This run uses the IHP SG13G2 PDK with a modified .lib file. The gates' delay, capacitance and power values were changed, so the results differ from those of the original IHP SG13G2. The other PDK files (.lef, .gds, wire RC) are unchanged.

## src/rtl/rx_core_arbiter.sv

```systemverilog
// -----------------------------------------------------------------------------
// rx_core_arbiter
//
// Shares the single router core between NUM_PORTS RX units. A round-robin
// picker selects one requesting port, grants it through a one-hot rc_ready,
// waits for that port's one-cycle rx_has_data pulse, then issues a one-cycle
// core_start tagged with the port index. No further grant is made until the
// core reports core_done. A grant that sees no pulse within TIMEOUT cycles is
// abandoned with a one-cycle grant_err.
//
// Ports:
//   clk          system clock, rising edge
//   rst_n        asynchronous active-low reset
//   port_valid   per-port service request (level)
//   rx_has_data  per-port "packet captured" pulse from rx_handshake
//   rc_ready     one-hot grant to rx_handshake (registered)
//   core_start   one-cycle start pulse to the core
//   core_port    granted port index (0 while idle)
//   core_done    core finished current packet (looked at only while busy)
//   core_busy    high while the core owns a packet
//   grant_err    one-cycle pulse when a grant times out
//   served_cnt   packets handed to the core, wraps at 16 bits
// -----------------------------------------------------------------------------
module rx_core_arbiter #(
  parameter int NUM_PORTS = 4,
  parameter int PORT_W    = 2,
  parameter int TIMEOUT   = 15
) (
  input  logic                 clk,
  input  logic                 rst_n,
  input  logic [NUM_PORTS-1:0] port_valid,
  input  logic [NUM_PORTS-1:0] rx_has_data,
  output logic [NUM_PORTS-1:0] rc_ready,
  output logic                 core_start,
  output logic [PORT_W-1:0]    core_port,
  input  logic                 core_done,
  output logic                 core_busy,
  output logic                 grant_err,
  output logic [15:0]          served_cnt
);

  typedef enum logic [1:0] {
    S_IDLE  = 2'd0,
    S_GRANT = 2'd1,
    S_BUSY  = 2'd2
  } state_t;

  state_t                 state_q, state_d;
  logic [NUM_PORTS-1:0]   rc_ready_q, rc_ready_d;
  logic                   core_start_q, core_start_d;
  logic [PORT_W-1:0]      core_port_q, core_port_d;
  logic                   core_busy_q, core_busy_d;
  logic                   grant_err_q, grant_err_d;
  logic [15:0]            served_q, served_d;
  logic [PORT_W-1:0]      last_ptr_q, last_ptr_d;
  logic [7:0]             timer_q, timer_d;

  logic                   pick_found;
  logic [PORT_W-1:0]      pick_idx;

  // Round-robin search: start one past the last granted port and wrap, so the
  // most recently granted port is always looked at last.
  function automatic logic [PORT_W:0] rr_pick(
    input logic [NUM_PORTS-1:0] req,
    input logic [PORT_W-1:0]    last
  );
    logic              found;
    logic [PORT_W-1:0] idx;
    logic [PORT_W-1:0] cand_idx;
    int                cand;
    found = 1'b0;
    idx   = '0;
    for (int i = 1; i <= NUM_PORTS; i++) begin
      cand     = (int'(last) + i) % NUM_PORTS;
      cand_idx = PORT_W'(cand);
      if (!found && req[cand_idx]) begin
        found = 1'b1;
        idx   = cand_idx;
      end
    end
    return {found, idx};
  endfunction

  always_comb begin
    {pick_found, pick_idx} = rr_pick(port_valid, last_ptr_q);
  end

  // Next-state and next-output logic. Every output is a register, so the
  // values computed here appear one cycle later.
  always_comb begin
    state_d      = state_q;
    rc_ready_d   = rc_ready_q;
    core_start_d = 1'b0;
    core_port_d  = core_port_q;
    core_busy_d  = core_busy_q;
    grant_err_d  = 1'b0;
    served_d     = served_q;
    last_ptr_d   = last_ptr_q;
    timer_d      = timer_q;

    unique case (state_q)
      S_IDLE: begin
        rc_ready_d  = '0;
        core_busy_d = 1'b0;
        core_port_d = '0;
        if (pick_found) begin
          rc_ready_d  = NUM_PORTS'(1) << pick_idx;
          core_port_d = pick_idx;
          timer_d     = '0;
          state_d     = S_GRANT;
        end
      end

      S_GRANT: begin
        timer_d = timer_q + 8'd1;
        // Only the granted port's pulse counts; it also beats a timeout
        // landing in the same cycle.
        if (rx_has_data[core_port_q]) begin
          rc_ready_d   = '0;
          core_start_d = 1'b1;
          core_busy_d  = 1'b1;
          served_d     = served_q + 16'd1;
          state_d      = S_BUSY;
        end else if (timer_q == 8'(TIMEOUT - 1)) begin
          rc_ready_d  = '0;
          grant_err_d = 1'b1;
          last_ptr_d  = core_port_q;
          core_port_d = '0;
          state_d     = S_IDLE;
        end
      end

      S_BUSY: begin
        rc_ready_d  = '0;
        core_busy_d = 1'b1;
        if (core_done) begin
          last_ptr_d  = core_port_q;
          core_port_d = '0;
          core_busy_d = 1'b0;
          state_d     = S_IDLE;
        end
      end

      default: begin
        rc_ready_d  = '0;
        core_port_d = '0;
        core_busy_d = 1'b0;
        state_d     = S_IDLE;
      end
    endcase
  end

  always_ff @(posedge clk or negedge rst_n) begin
    if (!rst_n) begin
      state_q      <= S_IDLE;
      rc_ready_q   <= '0;
      core_start_q <= 1'b0;
      core_port_q  <= '0;
      core_busy_q  <= 1'b0;
      grant_err_q  <= 1'b0;
      served_q     <= '0;
      last_ptr_q   <= PORT_W'(NUM_PORTS - 1);
      timer_q      <= '0;
    end else begin
      state_q      <= state_d;
      rc_ready_q   <= rc_ready_d;
      core_start_q <= core_start_d;
      core_port_q  <= core_port_d;
      core_busy_q  <= core_busy_d;
      grant_err_q  <= grant_err_d;
      served_q     <= served_d;
      last_ptr_q   <= last_ptr_d;
      timer_q      <= timer_d;
    end
  end

  assign rc_ready   = rc_ready_q;
  assign core_start = core_start_q;
  assign core_port  = core_port_q;
  assign core_busy  = core_busy_q;
  assign grant_err  = grant_err_q;
  assign served_cnt = served_q;

endmodule

```

## config.mk

```make
export PLATFORM = ihp-sg13g2
export DESIGN_NAME = rx_core_arbiter
export DESIGN_NICKNAME = d
export VERILOG_FILES = /design/src/rtl/rx_core_arbiter.sv
export SDC_FILE = /design/constraint.sdc
export NUM_CORES = 1
export LEC_CHECK = 0
export BUFFER_PORTS_ARGS = -buffer_cell sg13g2_buf_2
export CAP_MARGIN = 20
export CORE_UTILIZATION = 40
export DETAILED_ROUTE_END_ITERATION = 8
export HOLD_SLACK_MARGIN = 0.08
export LIB_FILES = /design/modified/sg13g2_stdcell_typ_1p20V_25C.lib
export MAX_ROUTING_LAYER = Metal4
export RECOVER_POWER = 50
export SYNTH_ARGS = -nofsm -noshare
export SYNTH_HDL_FRONTEND = slang
export SYNTH_SLANG_ARGS = --single-unit
```

## constraint.sdc

```tcl
create_clock -name clk -period 0.9 [get_ports clk]
set_input_delay 0.045 -clock clk [delete_from_list [all_inputs] [get_ports clk]]
set_output_delay 0.045 -clock clk [all_outputs]
set_load 0.01 [all_outputs]
```

## ihp-sg13g2_excerpts/config.mk

```make
# Some lines of ihp-sg13g2/config.mk
# The design's config.mk overrides what is set with ?=.
export DONT_USE_CELLS += \
sg13g2_lgcp_1 \
sg13g2_sighold \
sg13g2_slgcp_1 \
sg13g2_dfrbp_2
export IO_PLACER_V ?= Metal2
export IO_PLACER_H ?= Metal3
export MIN_ROUTING_LAYER    ?= Metal2
export MAX_ROUTING_LAYER    ?= Metal5
```

## ihp-sg13g2_excerpts/tech.lef

```lef
# Some lines of ihp-sg13g2/lef/sg13g2_tech.lef
LAYER Metal2
  TYPE ROUTING ;
  DIRECTION VERTICAL ;
  PITCH 0.48 ;
  WIDTH 0.20 ;
END Metal2
LAYER Metal3
  TYPE ROUTING ;
  DIRECTION HORIZONTAL ;
  PITCH 0.42 ;
  WIDTH 0.20 ;
END Metal3
LAYER Metal4
  TYPE ROUTING ;
  DIRECTION VERTICAL ;
  PITCH 0.48 ;
  WIDTH 0.20 ;
END Metal4
LAYER Metal5
  TYPE ROUTING ;
  DIRECTION HORIZONTAL ;
  PITCH 0.42 ;
  WIDTH 0.20 ;
END Metal5
# Some lines of ihp-sg13g2/lef/sg13g2_stdcell.lef
SITE CoreSite
  CLASS CORE ;
  SIZE 0.48 BY 3.78 ;
END CoreSite
```

## ihp-sg13g2_excerpts/setRC.tcl

```tcl
# Some lines of ihp-sg13g2/setRC.tcl
# Resistance in kohm and capacitance in pF, per um of wire. Final timing uses extracted values instead.
set_layer_rc -layer Metal2 -resistance 2.53519E-03 -capacitance 1.69121E-04
set_layer_rc -layer Metal3 -resistance 1.54329E-03 -capacitance 1.82832E-04
set_layer_rc -layer Metal4 -resistance 6.31424E-04 -capacitance 1.66454E-04
set_layer_rc -layer Metal5 -resistance 6.84051E-04 -capacitance 8.57431E-05
set_wire_rc -signal -resistance 2.07259E-03 -capacitance 1.73072E-04
set_wire_rc -clock -resistance 2.48603E-03 -capacitance 1.44812E-04
```

## ihp-sg13g2_excerpts/modified/cells.lib

```liberty
/* Modified .lib (not the original IHP SG13G2 values) */
/* Excerpt of the modified library that the flow read. It holds, for a selection of cell families,
   the type with the most total area after synthesis (run 1). It also covers part of the worst setup
   path after synthesis (run 1). Delay tables are given for some arcs of that path, cut to the rows
   and columns near its slews and loads. Where several tables fit an arc's edges, the slowest sets
   its delay; tables that set no delay on this path are left out. Further tables are examples, with
   their first few index points only. Everything else is left out. */
/* /design/modified/sg13g2_stdcell_typ_1p20V_25C.lib (modified) */
library (sg13g2_stdcell_typ_1p20V_25C) {
  delay_model : table_lookup;
  capacitive_load_unit (1,pf);
  leakage_power_unit : "1pW";
  time_unit : "1ns";
  voltage_unit : "1V";
  nom_voltage : 1.2;
  power_lut_template (POWER_7x7ds1) {
    variable_1 : input_transition_time;
    variable_2 : total_output_net_capacitance;
  }
  lu_table_template (TIMING_DELAY_7x7ds1) {
    variable_1 : input_net_transition;
    variable_2 : total_output_net_capacitance;
  }
  power_lut_template (passive_POWER_7x1ds1) {
    variable_1 : input_transition_time;
  }
  cell (sg13g2_a21oi_1) {
    area : 9.072;
    cell_leakage_power : 171.716;
    pin (Y) {
      direction : "output";
      function : "!((A1*A2)+B1)";
      timing () {
        related_pin : "A1";
        timing_sense : negative_unate;
        timing_type : combinational;
        cell_rise (TIMING_DELAY_7x7ds1) {
          index_1 ("0.0186, 0.0966, 0.174");
          index_2 ("0.001, 0.0234, 0.039");
          values ( \
            "0.0342444, 0.130453, 0.196177", \
            "0.0530329, 0.154148, 0.220182", \
            "0.0633177, 0.17407, 0.240944" \
          );
        }
      }
    }
    pin (A1) {
      direction : "input";
      capacitance : 0.00226044;
    }
    pin (A2) {
      direction : "input";
      capacitance : 0.00228712;
    }
    pin (B1) {
      direction : "input";
      capacitance : 0.00215872;
    }
  }
  cell (sg13g2_and2_1) {
    area : 9.072;
    cell_leakage_power : 134.858;
    pin (X) {
      direction : "output";
      function : "(A*B)";
    }
    pin (A) {
      direction : "input";
      capacitance : 0.00266969;
    }
    pin (B) {
      direction : "input";
      capacitance : 0.00266293;
    }
  }
  cell (sg13g2_and4_1) {
    area : 14.5152;
    pin (X) {
      direction : "output";
      function : "(A*B*C*D)";
      timing () {
        related_pin : "C";
        timing_sense : positive_unate;
        timing_type : combinational;
        cell_rise (TIMING_DELAY_7x7ds1) {
          index_1 ("0.0186, 0.0966, 0.174");
          index_2 ("0.001, 0.0234, 0.039");
          values ( \
            "0.082763, 0.133524, 0.161047", \
            "0.100031, 0.150968, 0.178686", \
            "0.113192, 0.16483, 0.192623" \
          );
        }
      }
    }
    pin (A) {
      direction : "input";
      capacitance : 0.00248826;
    }
    pin (B) {
      direction : "input";
      capacitance : 0.00262058;
    }
    pin (C) {
      direction : "input";
      capacitance : 0.00261575;
    }
    pin (D) {
      direction : "input";
      capacitance : 0.00262411;
    }
  }
  cell (sg13g2_and4_2) {
    area : 16.3296;
    pin (X) {
      direction : "output";
      function : "(A*B*C*D)";
      timing () {
        related_pin : "D";
        timing_sense : positive_unate;
        timing_type : combinational;
        cell_rise (TIMING_DELAY_7x7ds1) {
          index_1 ("0.0186, 0.0966");
          index_2 ("0.001, 0.0468");
          values ( \
            "0.102474, 0.162834", \
            "0.119926, 0.180514" \
          );
        }
      }
    }
    pin (A) {
      direction : "input";
      capacitance : 0.00249235;
    }
    pin (B) {
      direction : "input";
      capacitance : 0.00261721;
    }
    pin (C) {
      direction : "input";
      capacitance : 0.00261491;
    }
    pin (D) {
      direction : "input";
      capacitance : 0.00262196;
    }
  }
  cell (sg13g2_buf_8) {
    area : 23.5872;
    cell_leakage_power : 1142.94;
    pin (X) {
      direction : "output";
      function : "A";
      timing () {
        related_pin : "A";
        timing_sense : positive_unate;
        timing_type : combinational;
        cell_rise (TIMING_DELAY_7x7ds1) {
          index_1 ("0.0186, 0.0966, 0.174");
          index_2 ("0.001, 0.1872");
          values ( \
            "0.0312874, 0.0720782", \
            "0.05246, 0.0939092", \
            "0.0662346, 0.108783" \
          );
        }
      }
    }
    pin (A) {
      direction : "input";
      capacitance : 0.00779486;
    }
  }
  cell (sg13g2_dfrbpq_1) {
    area : 48.9888;
    cell_leakage_power : 1056.77;
    pin (Q) {
      direction : "output";
      function : "IQ";
      timing () {
        related_pin : "CLK";
        timing_sense : non_unate;
        timing_type : rising_edge;
        cell_fall (TIMING_DELAY_7x7ds1) {
          index_1 ("0.0186, 0.0966");
          index_2 ("0.001, 0.0234");
          values ( \
            "0.124971, 0.169386", \
            "0.155434, 0.199951" \
          );
        }
      }
    }
    pin (CLK) {
      direction : "input";
      capacitance : 0.00204956;
      internal_power () {
        rise_power (passive_POWER_7x1ds1) {
          index_1 ("0.0186, 0.0966");
          values ( \
            "0.0167911, 0.016204" \
          );
        }
      }
    }
    pin (D) {
      direction : "input";
      capacitance : 0.00105052;
    }
    pin (RESET_B) {
      direction : "input";
      capacitance : 0.00376413;
    }
    ff (IQ,IQN) {
      clear : "RESET_B'";
      clocked_on : "CLK";
      next_state : "D";
    }
  }
  cell (sg13g2_inv_1) {
    area : 5.4432;
    cell_leakage_power : 72.4537;
    pin (Y) {
      direction : "output";
      function : "!(A)";
      timing () {
        related_pin : "A";
        timing_sense : negative_unate;
        timing_type : combinational;
        cell_rise (TIMING_DELAY_7x7ds1) {
          index_1 ("0.0186, 0.0966, 0.174");
          index_2 ("0.001, 0.0234, 0.039");
          values ( \
            "0.0211816, 0.0874438, 0.131981", \
            "0.0410284, 0.1312, 0.177512", \
            "0.0509431, 0.165861, 0.217574" \
          );
        }
      }
    }
    pin (A) {
      direction : "input";
      capacitance : 0.0026954;
    }
  }
  cell (sg13g2_mux2_1) {
    area : 18.144;
    cell_leakage_power : 332.558;
    pin (X) {
      direction : "output";
      function : "(!S*A0)+(S*A1)";
    }
    pin (A0) {
      direction : "input";
      capacitance : 0.00278055;
    }
    pin (A1) {
      direction : "input";
      capacitance : 0.00288461;
    }
    pin (S) {
      direction : "input";
      capacitance : 0.00505031;
    }
  }
  cell (sg13g2_mux4_1) {
    area : 38.1024;
    pin (X) {
      direction : "output";
      function : "(A0*(!S0*!S1))+(A1*(S0*!S1))+(A2*(!S0*S1))+(A3*(S0*S1))";
      timing () {
        related_pin : "S0";
        timing_sense : negative_unate;
        timing_type : combinational;
        when : "(A2 * !A3 * S1)";
        cell_rise (TIMING_DELAY_7x7ds1) {
          index_1 ("0.0186, 0.0966");
          index_2 ("0.001, 0.0234");
          values ( \
            "0.144139, 0.21025", \
            "0.174726, 0.241104" \
          );
        }
      }
    }
    pin (A0) {
      direction : "input";
      capacitance : 0.0027824;
    }
    pin (A1) {
      direction : "input";
      capacitance : 0.00275974;
    }
    pin (A2) {
      direction : "input";
      capacitance : 0.00278105;
    }
    pin (A3) {
      direction : "input";
      capacitance : 0.00284281;
    }
    pin (S0) {
      direction : "input";
      capacitance : 0.00824878;
    }
    pin (S1) {
      direction : "input";
      capacitance : 0.00501805;
    }
  }
  cell (sg13g2_nand2_1) {
    area : 7.2576;
    cell_leakage_power : 116.181;
    pin (Y) {
      direction : "output";
      function : "!(A*B)";
      internal_power () {
        related_pin : "B";
        rise_power (POWER_7x7ds1) {
          index_1 ("0.0186, 0.0966, 0.174");
          index_2 ("0.001, 0.0234");
          values ( \
            "0.00220587, 0.00237271", \
            "0.00203336, 0.00221878", \
            "0.00216492, 0.00214904" \
          );
        }
      }
    }
    pin (A) {
      direction : "input";
      capacitance : 0.00239532;
    }
    pin (B) {
      direction : "input";
      capacitance : 0.00247184;
    }
  }
  cell (sg13g2_nand4_1) {
    area : 10.8864;
    pin (Y) {
      direction : "output";
      function : "!(A*B*C*D)";
      timing () {
        related_pin : "D";
        timing_sense : negative_unate;
        timing_type : combinational;
        cell_fall (TIMING_DELAY_7x7ds1) {
          index_1 ("0.0186, 0.0966, 0.174");
          index_2 ("0.001, 0.0234");
          values ( \
            "0.0497738, 0.156534", \
            "0.0652764, 0.173991", \
            "0.0759, 0.188062" \
          );
        }
      }
    }
    pin (A) {
      direction : "input";
      capacitance : 0.00238295;
    }
    pin (B) {
      direction : "input";
      capacitance : 0.00249858;
    }
    pin (C) {
      direction : "input";
      capacitance : 0.00251413;
    }
    pin (D) {
      direction : "input";
      capacitance : 0.00248945;
    }
  }
  cell (sg13g2_nor2_1) {
    area : 7.2576;
    cell_leakage_power : 93.7036;
    pin (Y) {
      direction : "output";
      function : "!(A+B)";
      timing () {
        related_pin : "A";
        timing_sense : negative_unate;
        timing_type : combinational;
        cell_rise (TIMING_DELAY_7x7ds1) {
          index_1 ("0.0186, 0.0966, 0.174");
          index_2 ("0.001, 0.0234, 0.039");
          values ( \
            "0.0239103, 0.0985627, 0.149737", \
            "0.037398, 0.116303, 0.167649", \
            "0.0447268, 0.131782, 0.183783" \
          );
        }
      }
    }
    pin (A) {
      direction : "input";
      capacitance : 0.00316231;
    }
    pin (B) {
      direction : "input";
      capacitance : 0.00303582;
    }
  }
  cell (sg13g2_o21ai_1) {
    area : 9.072;
    cell_leakage_power : 159.566;
    pin (Y) {
      direction : "output";
      function : "!((A1+A2)*B1)";
      timing () {
        related_pin : "A1";
        timing_sense : negative_unate;
        timing_type : combinational;
        cell_rise (TIMING_DELAY_7x7ds1) {
          index_1 ("0.0186, 0.0966");
          index_2 ("0.001, 0.0234");
          values ( \
            "0.0427786, 0.143121", \
            "0.0610229, 0.16386" \
          );
        }
      }
    }
    pin (A1) {
      direction : "input";
      capacitance : 0.0034727;
    }
    pin (A2) {
      direction : "input";
      capacitance : 0.00344082;
    }
    pin (B1) {
      direction : "input";
      capacitance : 0.00330592;
    }
  }
  cell (sg13g2_or2_1) {
    area : 9.072;
    cell_leakage_power : 122.938;
    pin (X) {
      direction : "output";
      function : "(A+B)";
      timing () {
        related_pin : "A";
        timing_sense : positive_unate;
        timing_type : combinational;
        cell_rise (TIMING_DELAY_7x7ds1) {
          index_1 ("0.0186, 0.0966, 0.174");
          index_2 ("0.001, 0.0234");
          values ( \
            "0.0383294, 0.0831919", \
            "0.0636007, 0.108819", \
            "0.079898, 0.125708" \
          );
        }
      }
    }
    pin (A) {
      direction : "input";
      capacitance : 0.00271563;
    }
    pin (B) {
      direction : "input";
      capacitance : 0.00252683;
    }
  }
  cell (sg13g2_xnor2_1) {
    area : 14.5152;
    cell_leakage_power : 251.249;
    pin (Y) {
      direction : "output";
      function : "!(A^B)";
      timing () {
        related_pin : "B";
        timing_sense : positive_unate;
        timing_type : combinational;
        when : "A";
        cell_fall (TIMING_DELAY_7x7ds1) {
          index_1 ("0.0186, 0.0966, 0.174");
          index_2 ("0.001, 0.0234");
          values ( \
            "0.0503579, 0.114233", \
            "0.0727706, 0.138335", \
            "0.0873236, 0.153698" \
          );
        }
      }
      internal_power () {
        related_pin : "B";
        rise_power (POWER_7x7ds1) {
          index_1 ("0.0186, 0.0966");
          index_2 ("0.001, 0.0234, 0.039");
          values ( \
            "0.00946605, 0.0094267, 0.00921194", \
            "0.00906479, 0.00925239, 0.0092068" \
          );
        }
      }
    }
    pin (A) {
      direction : "input";
      capacitance : 0.00607153;
    }
    pin (B) {
      direction : "input";
      capacitance : 0.00549537;
    }
  }
}
```

Results with the modified .lib:
Yosys cells after proc, flatten, opt, wreduce, memory -nomap -nowiden
Index checks and enable logic that the tools add are counted.

storage, ports and cells
  bits in latches = 0
  register bits after elaboration = 37
  output and inout bits = 25
  memories = 0
  input port bits = 11
  ROM bits = 0
  memory bits (writable) = 0

cells by class
  eq/ne operators = 9
  muxes and demuxes = 44
  $mul = 0
  shift operators = 1
  $add $sub $neg = 6
  order comparisons = 5
  bitwise operators = 0
  divide/modulo/power cells = 0
  reduce and logical (&&, ||, !) cells = 14

operator list
  kind                     number
  $mux W2                  13
  $add A16 B1 Y16 const B  1
  $mux W1                  16
  $pmux W8 S2              1
  $lt A2 B3 Y1 const B     5
  $mux W4                  3
  $pmux W2 S3              2
  $bmux W1 S2              5
  $ne A2 B2 Y1 const B     5
  $add A8 B1 Y8 const B    1
  $eq A8 B4 Y1 const B     1
  $mux W8                  1
  $pmux W4 S2              1
  $reduce_and A3 Y1        2
  $add A2 B1 Y2 const B    2
  $add A2 B2 Y2 const B    2
  $pmux W2 S2              1
  $reduce_and A2 Y1        2
  $reduce_and A4 Y1        1
  $reduce_bool A2 Y1       2
  $shl A1 B2 Y4 const A    1
  $logic_and A1 B1 Y1      3
  $logic_not A1 Y1         3
  $ne A3 B3 Y1 const B     1
  other kinds (4)          4

Longest topological paths before layout
Gate-level depths: netlist (run 1).

  depth after elaboration = 16
  gate-level depth with buffers = 6

Worst setup path before layout (run 1)
Ideal clock, no wire load.

  path type = reg2reg
  start = reg core_port_q[0] (netlist: core_port[0])
  end = reg served_q[15] (netlist: served_cnt[15])
  stages on the path, launching flop included = 7
  path slack = 0.063 ns
  period minus slack after synthesis = 0.837 ns
  path buffers = 1
  library setup time = 0.096 ns
  data arrival time = 0.741 ns
  cells stage by stage = dfrbpq_1 mux4_1 and4_1 buf_8 and4_2 nand4_1 xnor2_1

between the ends
  cells in the longest elaborated chain, start to end = 3

RTL lines
  item                                RTL line  source
  start, declared                     51        logic [PORT_W-1:0] core_port_q, core_port_d;
  start signal, assigned              168       core_port_q <= core_port_d;
  $bmux W1 S2                         118       if (rx_has_data[core_port_q]) begin
  $mux W1 (not written as such)       118
  $reduce_and A2 Y1 (no source line)  -
  end signal, assigned                171       served_q <= served_d;
  end, declared                       54        logic [15:0] served_q, served_d;

Every way passes these cells. The select of a mux whose other input is x is not followed.
A chain may end at the register's enable or synchronous reset.

Final worst setup path (run 1)
  start = reg core_port_q[0] (netlist: core_port[0])
  end = reg served_q[9] (netlist: served_cnt[9])

Same word-level chain as after synthesis.

The excerpt's cells in the synthesized netlist (run 1)
cells by type
  cell type                      number  total area (um^2)
  dfrbpq_1                       37      1812.6
  xnor2_1                        13      188.7
  nand2_1                        18      130.6
  o21ai_1                        12      108.9
  nor2_1                         11      79.8
  a21oi_1                        7       63.5
  mux2_1                         3       54.4
  inv_1                          8       43.5
  nand4_1                        4       43.5
  mux4_1                         1       38.1
  and2_1                         4       36.3
  and4_2                         2       32.7
  and4_1                         2       29.0
  buf_8                          1       23.6
  or2_1                          1       9.1
  types not in the excerpt (11)  34      366.5
  all cells                      158     3060.9

Worst setup path after synthesis (run 1), arc by arc
Ideal clock, no wire load.

start of the path
  path type = reg2reg
  clock arrival at the launching flip-flop = 0.0000 ns

arc by arc
  cell type  timing arc  transitions   slew at the input (ns)  fanout  load capacitance (pF)  arc delay (ns)
  dfrbpq_1   CLK to Q    rise to fall  0.0000                  4       0.0216                 0.1585
  mux4_1     S0 to X     fall to rise  0.0596                  3       0.0070                 0.1779
  and4_1     C to X      rise to rise  0.0415                  1       0.0079                 0.1036
  buf_8      A to X      rise to rise  0.0354                  8       0.0239                 0.0409
  and4_2     D to X      rise to rise  0.0146                  5       0.0159                 0.1213
  nand4_1    D to Y      rise to fall  0.0411                  1       0.0055                 0.0757
  xnor2_1    B to Y      fall to fall  0.0627                  1       0.0011                 0.0632

at the end point
  data arrival time = 0.7410 ns
  data required time = 0.8040 ns
  path slack = 0.0630 ns

Results with the modified .lib:
==> results of run 1 <==
[cell type report]
type	count	area, um^2
Fill cell	432	3681
Sequential cell	37	1813
Multi-Input combinational cell	112	1181
Timing Repair Buffer	44	353.8
Clock buffer	12	152.4
Inverter	8	43.55
[cells by family after synthesis]
family                 count (synthesis)  share of synthesized area, %
AND/OR/NAND/NOR                       66                         19.27
buffers and inverters                  9                         2.193
XOR/XNOR                              19                         9.010
AO/OA/AOI/OAI                         23                         7.290
multiplexers                           4                         3.023
flip-flops                            37                         59.22
[per-stage QoR]
| stage | cells | power [uW] | util, % | hold slack, ns | worst slack [ns] |
|---|---|---|---|---|---|
| floorplan | 158 | 5201 | - | 0.1143 | 0.06305 |
| global placement | 199 | 5589 | 47.14 | 0.1692 | 0.1018 |
| detailed placement | 199 | 5638 | 47.14 | 0.1705 | 0.08119 |
| CTS | 213 | 6403 | 49.70 | 0.1206 | 0.07687 |
| global route | 213 | 6565 | 49.05 | 0.1278 | 0.02251 |
| finish | 213 | 6311 | 49.05 | 0.1308 | 0.07420 |
[per-layer routing]
layer / global-route usage [%] / vias to the layer above / wire, um
Metal5: - / - / 0
Metal4: 0 / 0 / 36
Metal3: 8.183 / 16 / 2401
Metal2: 12.72 / 575 / 2798
Metal1: - / 681 / -
[cell usage after synthesis]
| cell type | n |
|---|---|
| sg13g2_and3_1 | 1 |
| sg13g2_mux2_1 | 3 |
| sg13g2_and4_1 | 2 |
| sg13g2_nand3_1 | 11 |
| sg13g2_nand2_1 | 18 |
| sg13g2_nand2b_1 | 3 |
| sg13g2_a21oi_1 | 7 |
| sg13g2_a22oi_1 | 1 |
| sg13g2_and2_1 | 4 |
| sg13g2_xnor2_1 | 13 |
| sg13g2_dfrbpq_1 | 37 |
| sg13g2_nor4_1 | 2 |
| sg13g2_mux4_1 | 1 |
| sg13g2_or2_1 | 1 |
| sg13g2_nor2b_2 | 1 |
| sg13g2_nor2_1 | 11 |
| sg13g2_nor3_1 | 1 |
| sg13g2_and4_2 | 2 |
| sg13g2_buf_8 | 1 |
| sg13g2_nand4_1 | 4 |
| sg13g2_a221oi_1 | 1 |
| sg13g2_nor2b_1 | 5 |
| sg13g2_o21ai_1 | 12 |
| sg13g2_a21o_1 | 2 |
| sg13g2_xor2_1 | 6 |
| sg13g2_inv_1 | 8 |
[tightest hold or removal path, cell delays in order]
cell and delay, ns:
sg13g2_buf_2 0.04, sg13g2_nor2_1 0.03, sg13g2_a221oi_1 0.05, sg13g2_nand3_1 0.04, sg13g2_nand2_1 0.02
[registers in the layout (all words and copies together) (netlist names)]
signal,count
core_busy,1
core_port,2
core_start,1
grant_err,1
last_ptr_q,2
rc_ready,4
served_cnt,16
state_q,2
timer_q,8
[power groups by stage]
stage          registers (uW)  logic [uW]  clock network (uW)
3_5_place_dp             4500        1130                   0
6_report                 4480        1080                 755
4_1_cts                  4490        1140                 774
2_1_floorplan            4500         702                   0
5_1_grt                  4520        1200                 847
3_3_place_gp             4480        1110                   0
[worst max path at each step]
stage                     slack (ns)             end  cells after the start
after floorplan                 0.06  served_cnt[15]                      6
after global routing            0.02   served_cnt[9]                      6
final                           0.07   served_cnt[9]                      6
after global placement          0.10  served_cnt[15]                      5
after detailed placement        0.08   served_cnt[9]                      6
after CTS                       0.08   served_cnt[9]                      6
==> results.ini, run 1 <==
[worst_setup_path]
largest_delay_share_family_worst_path=simple AND/OR/NAND/NOR gates
critical_path.max_stage_delay_ns=0.19
cp_num_buf_inv=1
worstSetupPathType=flop to flop
start_kind=flop
r2r_start=core_port[0]
end_kind=flop
arrival_ns=0.84
critPathSlowestCell=sg13g2_mux4_1
critical_path_peak_fanout=7
r2r_cells=6
reg2reg_slack_ns=0.07
timing.critical_path.required_ns=0.92
rr_endpoint=served_cnt[9]
worstSetupStartpoint=core_port[0]
worstPathCellList=mux4_1 > and4_1 > buf_1 > and2_1 > nand3_1 > xnor2_1

[cells_and_area]
antennaDiodeCount=0
mostFrequentLayoutCells=sg13g2_dfrbpq_1 (37), sg13g2_buf_1 (36), sg13g2_nand2_1 (18), sg13g2_xnor2_1 (13), sg13g2_o21ai_1 (12)
finish.net_count=223
area_growth_syn_to_layout_pct=15.77
final_cell_area_um2=3544
mostFrequentLayoutCell=sg13g2_dfrbpq_1
final_layout_size_suffix_gt1_share_pct=9.859

[global_routing]
grtUsageTotal_pct=7.089
grt_start_max_net_pins=9
grt_first_pass_wirelength_um=8438
grt_antenna_before_repair=0
grt-ovfl-total=0
grt_pass1_vias=1333

[power]
p_seq_share_pct=70.9
cell_internal_power_dissipation_uw=5241
power_frac_comb_pct=17.1
clockPowerShare_pct=12.0
net-switching-power_uw=1070
power_density_nw_per_um2=1781
worst_ir_drop_vdd_mv=13.43
netSwitchingFraction_pct=16.96
static-leakage-power_uw=0.3025

[place]
gp_congestion=0.6493
hpwlAfterDp_um=4206
buffer_ports.inserted=35
dpl_cell_area_um2=3406

[sta]
worst_margin_slew_ns=0.1919
setup-violations-final=0
layout_min_cycle_time_ns=0.8258
relSlewSlack_pct=92.35
tns_ns=0
final.setup_skew_ns=0.002161
finalHoldViolations=0
drv_fanout=0
report.final.slew_viol_count=0
portion_of_the_clock_cycle_consumed_by_the_worst_path_in_the_final_layout_pct=91.76
fmaxAchievable_mhz=1211
grt_setup_unrepaired=false

[routing]
drtIter0Drc=82
drt_wl_total_um=5236
avgViaCountPerCell=5.972
detail-route-antenna-nets=0
drt_drc_violations_left=0
route.vias.total=1272
wl_per_cell_um=24.58
drt_pass1_iterations=4

[die]
die_w_um=122.5
design.portCount=36
rows=22
fp.dieArea_um2=15000
die_y_um=122.5
floorplan.core_area_um2=7225
initial_core_util_pct=42.37
num_tap_cells=0

[synthesis]
synth_seq_area_share_pct=59.22
synth-seq-cells=37
yosys-top-cells-area=sg13g2_dfrbpq_1 (59%), sg13g2_xnor2_1 (6.2%), sg13g2_nand2_1 (4.3%)
post_synth.cell_area_avg_um2=19.37
netlist_area_um2=3061
syn-num-nets=169
synth_largest_area_cell=sg13g2_dfrbpq_1
synth.distinct_cells=26
synthesis.instances=158
synth_largest_type_area_fraction_pct=59.22
synth_warnings=1

[hold_path]
hp-start=port_valid[2]
holdPathStages=5
holdPathEnd=rc_ready[3]
hold_class=primary input to flop

[clock_tree]
cts_buffers=9
ctsResizeCount=0
clk_latency_ns=0.11
cts_root_buf=sg13g2_buf_4
max-clock-path-buffers=2
tritoncts=built
ctsHtreeMaxLevel=3
clock_sink_count=37
clkTransAtPathRegs_ns=0.02
post_cts.repair.setup_buffers=0
hold_buffers=2

[outcome]
run_status=finished, final reports clean

[run]
drv.max_cap_violation_count=0

Note: power is estimated with default switching activity, not from simulation.
==> run 2: changes to the inputs <==
--- a/config.mk
+++ b/config.mk
@@ -5,7 +5,7 @@
 export SDC_FILE = /design/constraint.sdc
 export NUM_CORES = 1
 export LEC_CHECK = 0
-export BUFFER_PORTS_ARGS = -buffer_cell sg13g2_buf_2
+export BUFFER_PORTS_ARGS = -buffer_cell sg13g2_buf_4
 export CAP_MARGIN = 20
 export CORE_UTILIZATION = 40
 export DETAILED_ROUTE_END_ITERATION = 8
Results with the modified .lib:
==> run 2 against run 1 <==
Critical path type unchanged. Largest power group unchanged. Register-to-register slack about the same. Die area unchanged. Non-clock buffer count unchanged.
==> results.ini, run 2 (synthesized netlist as in run 1, its figures left out) <==
[die]
rows=22
design.portCount=36
num_tap_cells=0
die_y_um=122.5
floorplan.core_area_um2=7225
initial_core_util_pct=42.37
fp.dieArea_um2=15000
die_w_um=122.5

[power]
power_density_nw_per_um2=1732
worst_ir_drop_vdd_mv=9.299
p_total_uw=6347
static-leakage-power_uw=0.2972

[sta]
report.final.slew_viol_count=0
final.setup_skew_ns=0.002672
final_setup_slack_of_the_worst_path_ns=0.08041
drv_fanout=0
fmaxAchievable_mhz=1220
worst_margin_slew_ns=0.1811
finalHoldViolations=0
tns_ns=0
portion_of_the_clock_cycle_consumed_by_the_worst_path_in_the_final_layout_pct=91.07
layout_min_cycle_time_ns=0.8196
grt_setup_unrepaired=false
relSlewSlack_pct=92.78
setup-violations-final=0

[run]
drv.max_cap_violation_count=0

[cells_and_area]
mostFrequentLayoutCells=sg13g2_dfrbpq_1 (37), sg13g2_buf_1 (26), sg13g2_nand2_1 (18), sg13g2_buf_4 (18), sg13g2_xnor2_1 (13)
finish.net_count=223
area_used_by_multi_input_combinational_logic_um2=1181
area_growth_syn_to_layout_pct=19.74
area.sequential_um2=1813
antennaDiodeCount=0
final.fill_count=417
final_layout_size_suffix_gt1_share_pct=9.859
finalNonFillerCells=213
mostFrequentLayoutCell=sg13g2_dfrbpq_1
largest_register_ff_count=16

[worst_setup_path]
start_kind=flop
arrival_ns=0.84
critPathSlowestCell=sg13g2_mux4_1
timing.critical_path.required_ns=0.92
critical_path_peak_fanout=7
critical_path.max_stage_delay_ns=0.18
worstSetupPathType=flop to flop
end_kind=flop
worstPathCellList=mux4_1 > and4_1 > buf_1 > and2_1 > nand3_1 > xnor2_1

[clock_tree]
cts_buffers=9
ctsHtreeMaxLevel=3
clk_latency_ns=0.11
clkTransAtPathRegs_ns=0.02
ctsResizeCount=0
tritoncts=built
clock_sink_count=37
max-clock-path-buffers=2
cts_root_buf=sg13g2_buf_4

[global_routing]
grt_pass1_vias=1340
grt_start_max_net_pins=9
grtUsageTotal_pct=7.209
grt_first_pass_wirelength_um=8575
grt-ovfl-total=0
grt_antenna_before_repair=0

[outcome]
run_status=finished, final reports clean

[hold_path]
hold_class=primary input to flop

[place]
hpwlAfterDp_um=4231
numPlacedInstances=199
buffer_ports.inserted=35
placement.setup.worst_slack_ns=0.07862
gp_congestion=0.6498

[routing]
detail-route-antenna-nets=0
wl_metal4_um=120
drt_drc_violations_left=0
routed_metal2_length_um=2765
drt_pass1_iterations=6
wl_per_cell_um=24.96
route.vias.total=1257
metal3_length_um=2430
drt_wl_total_um=5316
drtIter0Drc=83
avgViaCountPerCell=5.901

run 2: per-stage QoR:
step | hold slack [ns] | instance area, um^2 | utilization, %
floorplan | 0.1143 | 3061 | -
global placement | 0.1687 | 3596 | 49.77
detailed placement | 0.1700 | 3596 | 49.77
CTS | 0.1115 | 3781 | 52.34
global route | 0.1160 | 3665 | 50.73
finish | 0.1177 | 3665 | 50.73
run 2: report_power, final:
| part | total, uW | internal, uW | switching (uW) |
|---|---|---|---|
| clock | 750 | 441 | 309 |
| sequential | 4480 | 4250 | 234 |
| combinational | 1110 | 576 | 536 |
run 2: cell type report:
type,instances,share of cell area [%]
multi-input cells,112,32.23
clock buffers,12,4.158
flip-flops and latches,37,49.46
repair buffers,44,12.97
inverters,8,1.188
run 2: path summary, 6_finish.rpt:
kind                       depth (start not counted)            end  slack [ns]     startpoint
max                                                6  served_cnt[9]        0.08   core_port[0]
min                                                5    rc_ready[3]        0.12  port_valid[2]
max reg2reg                                        6  served_cnt[9]        0.08   core_port[0]
min reg2reg                                        2    rc_ready[3]        0.21    rc_ready[3]
max in group asynchronous                          4     timer_q[5]        0.38          rst_n
min in group asynchronous                          2  last_ptr_q[1]        0.27          rst_n
run 2: layer usage:
metal   GRT usage [%]  vias up  share of wire [%]
Metal1              -      684                  -
Metal2          13.24      554                 52
Metal3          8.091       19                 46
Metal4              0        0                2.3
Metal5              -        -                  0
run 2: repair_timing:
action / 4_1_cts / 5_1_grt
endpoints found under the hold margin: 3 / 0
setup buffers: 0 / 0
hold buffers: 2 / 0
run 2: critical path: cells and delay by family, from the launching register on:
kind | cells | cell delay (ns)
xor+xnor | 1 | 0.06
buf+inv | 1 | 0.08
flops | 1 | 0.16
mux | 1 | 0.18
simple gates | 3 | 0.24
==> run 3: changes to the inputs <==
==> constraint.sdc (replaced) <==
create_clock -name clk -period 0.85 [get_ports clk]
set_input_delay 0.0425 -clock clk [delete_from_list [all_inputs] [get_ports clk]]
set_output_delay 0.0425 -clock clk [all_outputs]
set_load 0.01 [all_outputs]
Results with the modified .lib:
==> run 3 against run 2 <==
Clock skew is essentially flat. Fmax grew 1.9%. Sequential share of layout area decreased by 0.39 points. Critical path depth shrank 1. Core utilization grew 0.40 points. Via count down 0.48%. Wire length is 2.1% lower. First-iteration DRC count is 33% lower.
==> results.ini, run 3 (synthesized netlist as in run 1, its figures left out) <==
[clock_tree]
ctsResizeCount=0
ctsHtreeMaxLevel=3
cts_root_buf=sg13g2_buf_4
clock_sink_count=37
clkTransAtPathRegs_ns=0.02
max-clock-path-buffers=2
cts_buffers=9
clk_latency_ns=0.11
tritoncts=built

[die]
initial_core_util_pct=42.37
rows=22
num_tap_cells=0
fp.dieArea_um2=15000
design.portCount=36
die_y_um=122.5
floorplan.core_area_um2=7225
die_w_um=122.5

[sta]
grt_setup_unrepaired=false
portion_of_the_clock_cycle_consumed_by_the_worst_path_in_the_final_layout_pct=94.59
report.final.slew_viol_count=0
relSlewSlack_pct=91.94
fmaxAchievable_mhz=1244
layout_min_cycle_time_ns=0.8040
final.setup_skew_ns=0.002400
finalHoldViolations=0
drv_fanout=0
worst_hold_slack_ns=0.1194
worst_margin_slew_ns=0.2020
setup-violations-final=0
tns_ns=0

[global_routing]
grt_antenna_before_repair=0
grt-ovfl-total=0
grt_start_max_net_pins=9
grtUsageTotal_pct=6.950
grt_pass1_vias=1355
grt_first_pass_wirelength_um=8395

[worst_setup_path]
worstSetupPathType=flop to flop
critical_path_peak_fanout=5
timing.critical_path.required_ns=0.86
arrival_ns=0.82
r2r_cells=5
reg2reg_slack_ns=0.05
start_kind=flop
rr_endpoint=served_cnt[15]
r2r_start=core_port[0]
end_kind=flop

[power]
worst_ir_drop_vdd_mv=13.69
netSwitchingFraction_pct=16.59
net-switching-power_uw=1118
power_frac_comb_pct=18.2
clockPowerShare_pct=11.6
p_total_uw=6743
power_density_nw_per_um2=1825
cell_internal_power_dissipation_uw=5624
static-leakage-power_uw=0.2983
p_seq_share_pct=70.2

[cells_and_area]
mostFrequentLayoutCells=sg13g2_dfrbpq_1 (37), sg13g2_buf_1 (28), sg13g2_nand2_1 (18), sg13g2_buf_4 (18), sg13g2_xnor2_1 (13)
finish.net_count=226
mostFrequentLayoutCell=sg13g2_dfrbpq_1
largest_register_ff_count=16
antennaDiodeCount=0
area_growth_syn_to_layout_pct=20.69
final_layout_size_suffix_gt1_share_pct=9.722

[place]
buffer_ports.inserted=35
gp_congestion=0.6433
hpwlAfterDp_um=4126

[hold_path]
hold_class=primary input to flop
hp-start=port_valid[2]
holdPathStages=5
holdPathEnd=rc_ready[3]

[routing]
drt_pass1_iterations=4
drtIter0Drc=56
avgViaCountPerCell=5.792
drt_drc_violations_left=0
detail-route-antenna-nets=0
drt_wl_total_um=5206
route.vias.total=1251
wl_per_cell_um=24.10

[outcome]
run_status=finished, final reports clean

[run]
drv.max_cap_violation_count=0

[run 3: changes by cell type in the layout (fill, tap and decap cells not counted)]
cell / delta
sg13g2_buf_1: +2
sg13g2_dlygate4sd2_1: +1
[run 3: critical path: stages, from the launching register on]
cell and delay (ns):
sg13g2_dfrbpq_1 0.14, sg13g2_mux4_1 0.18, sg13g2_and4_1 0.11, sg13g2_and4_2 0.13, sg13g2_nand4_1 0.08, sg13g2_xnor2_1 0.06
[run 3: how the worst max path moves through the flow]
stage / cells past startpoint / start / end / slack [ns]
6_report: 5 / core_port[0] / served_cnt[15] / 0.05
5_1_grt: 6 / core_port[0] / served_cnt[9] / 0.0003
4_1_cts: 5 / core_port[0] / served_cnt[15] / 0.04
3_5_place_dp: 5 / core_port[0] / served_cnt[15] / 0.05
3_3_place_gp: 5 / core_port[0] / served_cnt[15] / 0.07
2_1_floorplan: 6 / core_port[0] / served_cnt[15] / 0.01
[run 3: routing by layer]
metal	up-vias	GRT usage [%]	wire length, um
Metal1	688	-	-
Metal2	548	12.22	2682
Metal3	15	8.206	2421
Metal4	0	0	102
Metal5	-	-	0
[run 3: layout make-up]
type / count / area, um^2
timing repair buffer: 47 / 504.4
clock buffer: 12 / 152.4
multi-input combinational: 112 / 1181
fill: 409 / 3531
sequential: 37 / 1813
inverter: 8 / 43.55
[run 3: stage by stage]
stage / utilization [%] / std cells / setup slack [ns] / cell area, um^2
2_1_floorplan: - / 158 / 0.01305 / 3061
3_3_place_gp: 50.08 / 202 / 0.07066 / 3618
3_5_place_dp: 50.08 / 202 / 0.05061 / 3618
4_1_cts: 52.64 / 216 / 0.04366 / 3803
5_1_grt: 51.13 / 216 / 0.0003341 / 3694
6_report: 51.13 / 216 / 0.04597 / 3694
[run 3: power by group through the flow]
stage / Sequential [uW] / Clock, uW / Combinational (uW)
global placement: 4750 / 0 / 1330
detailed placement: 4770 / 0 / 1370
global route: 4780 / 888 / 1360
CTS: 4750 / 816 / 1380
finish: 4730 / 783 / 1230
floorplan: 4760 / 0 / 743
[run 3: what timing repair did]
item | CTS | global route
hold buffers | 2 | 0
setup buffers | 0 | 0
endpoints found under the hold margin | 5 | 0
endpoints found under the setup margin | 0 | 0
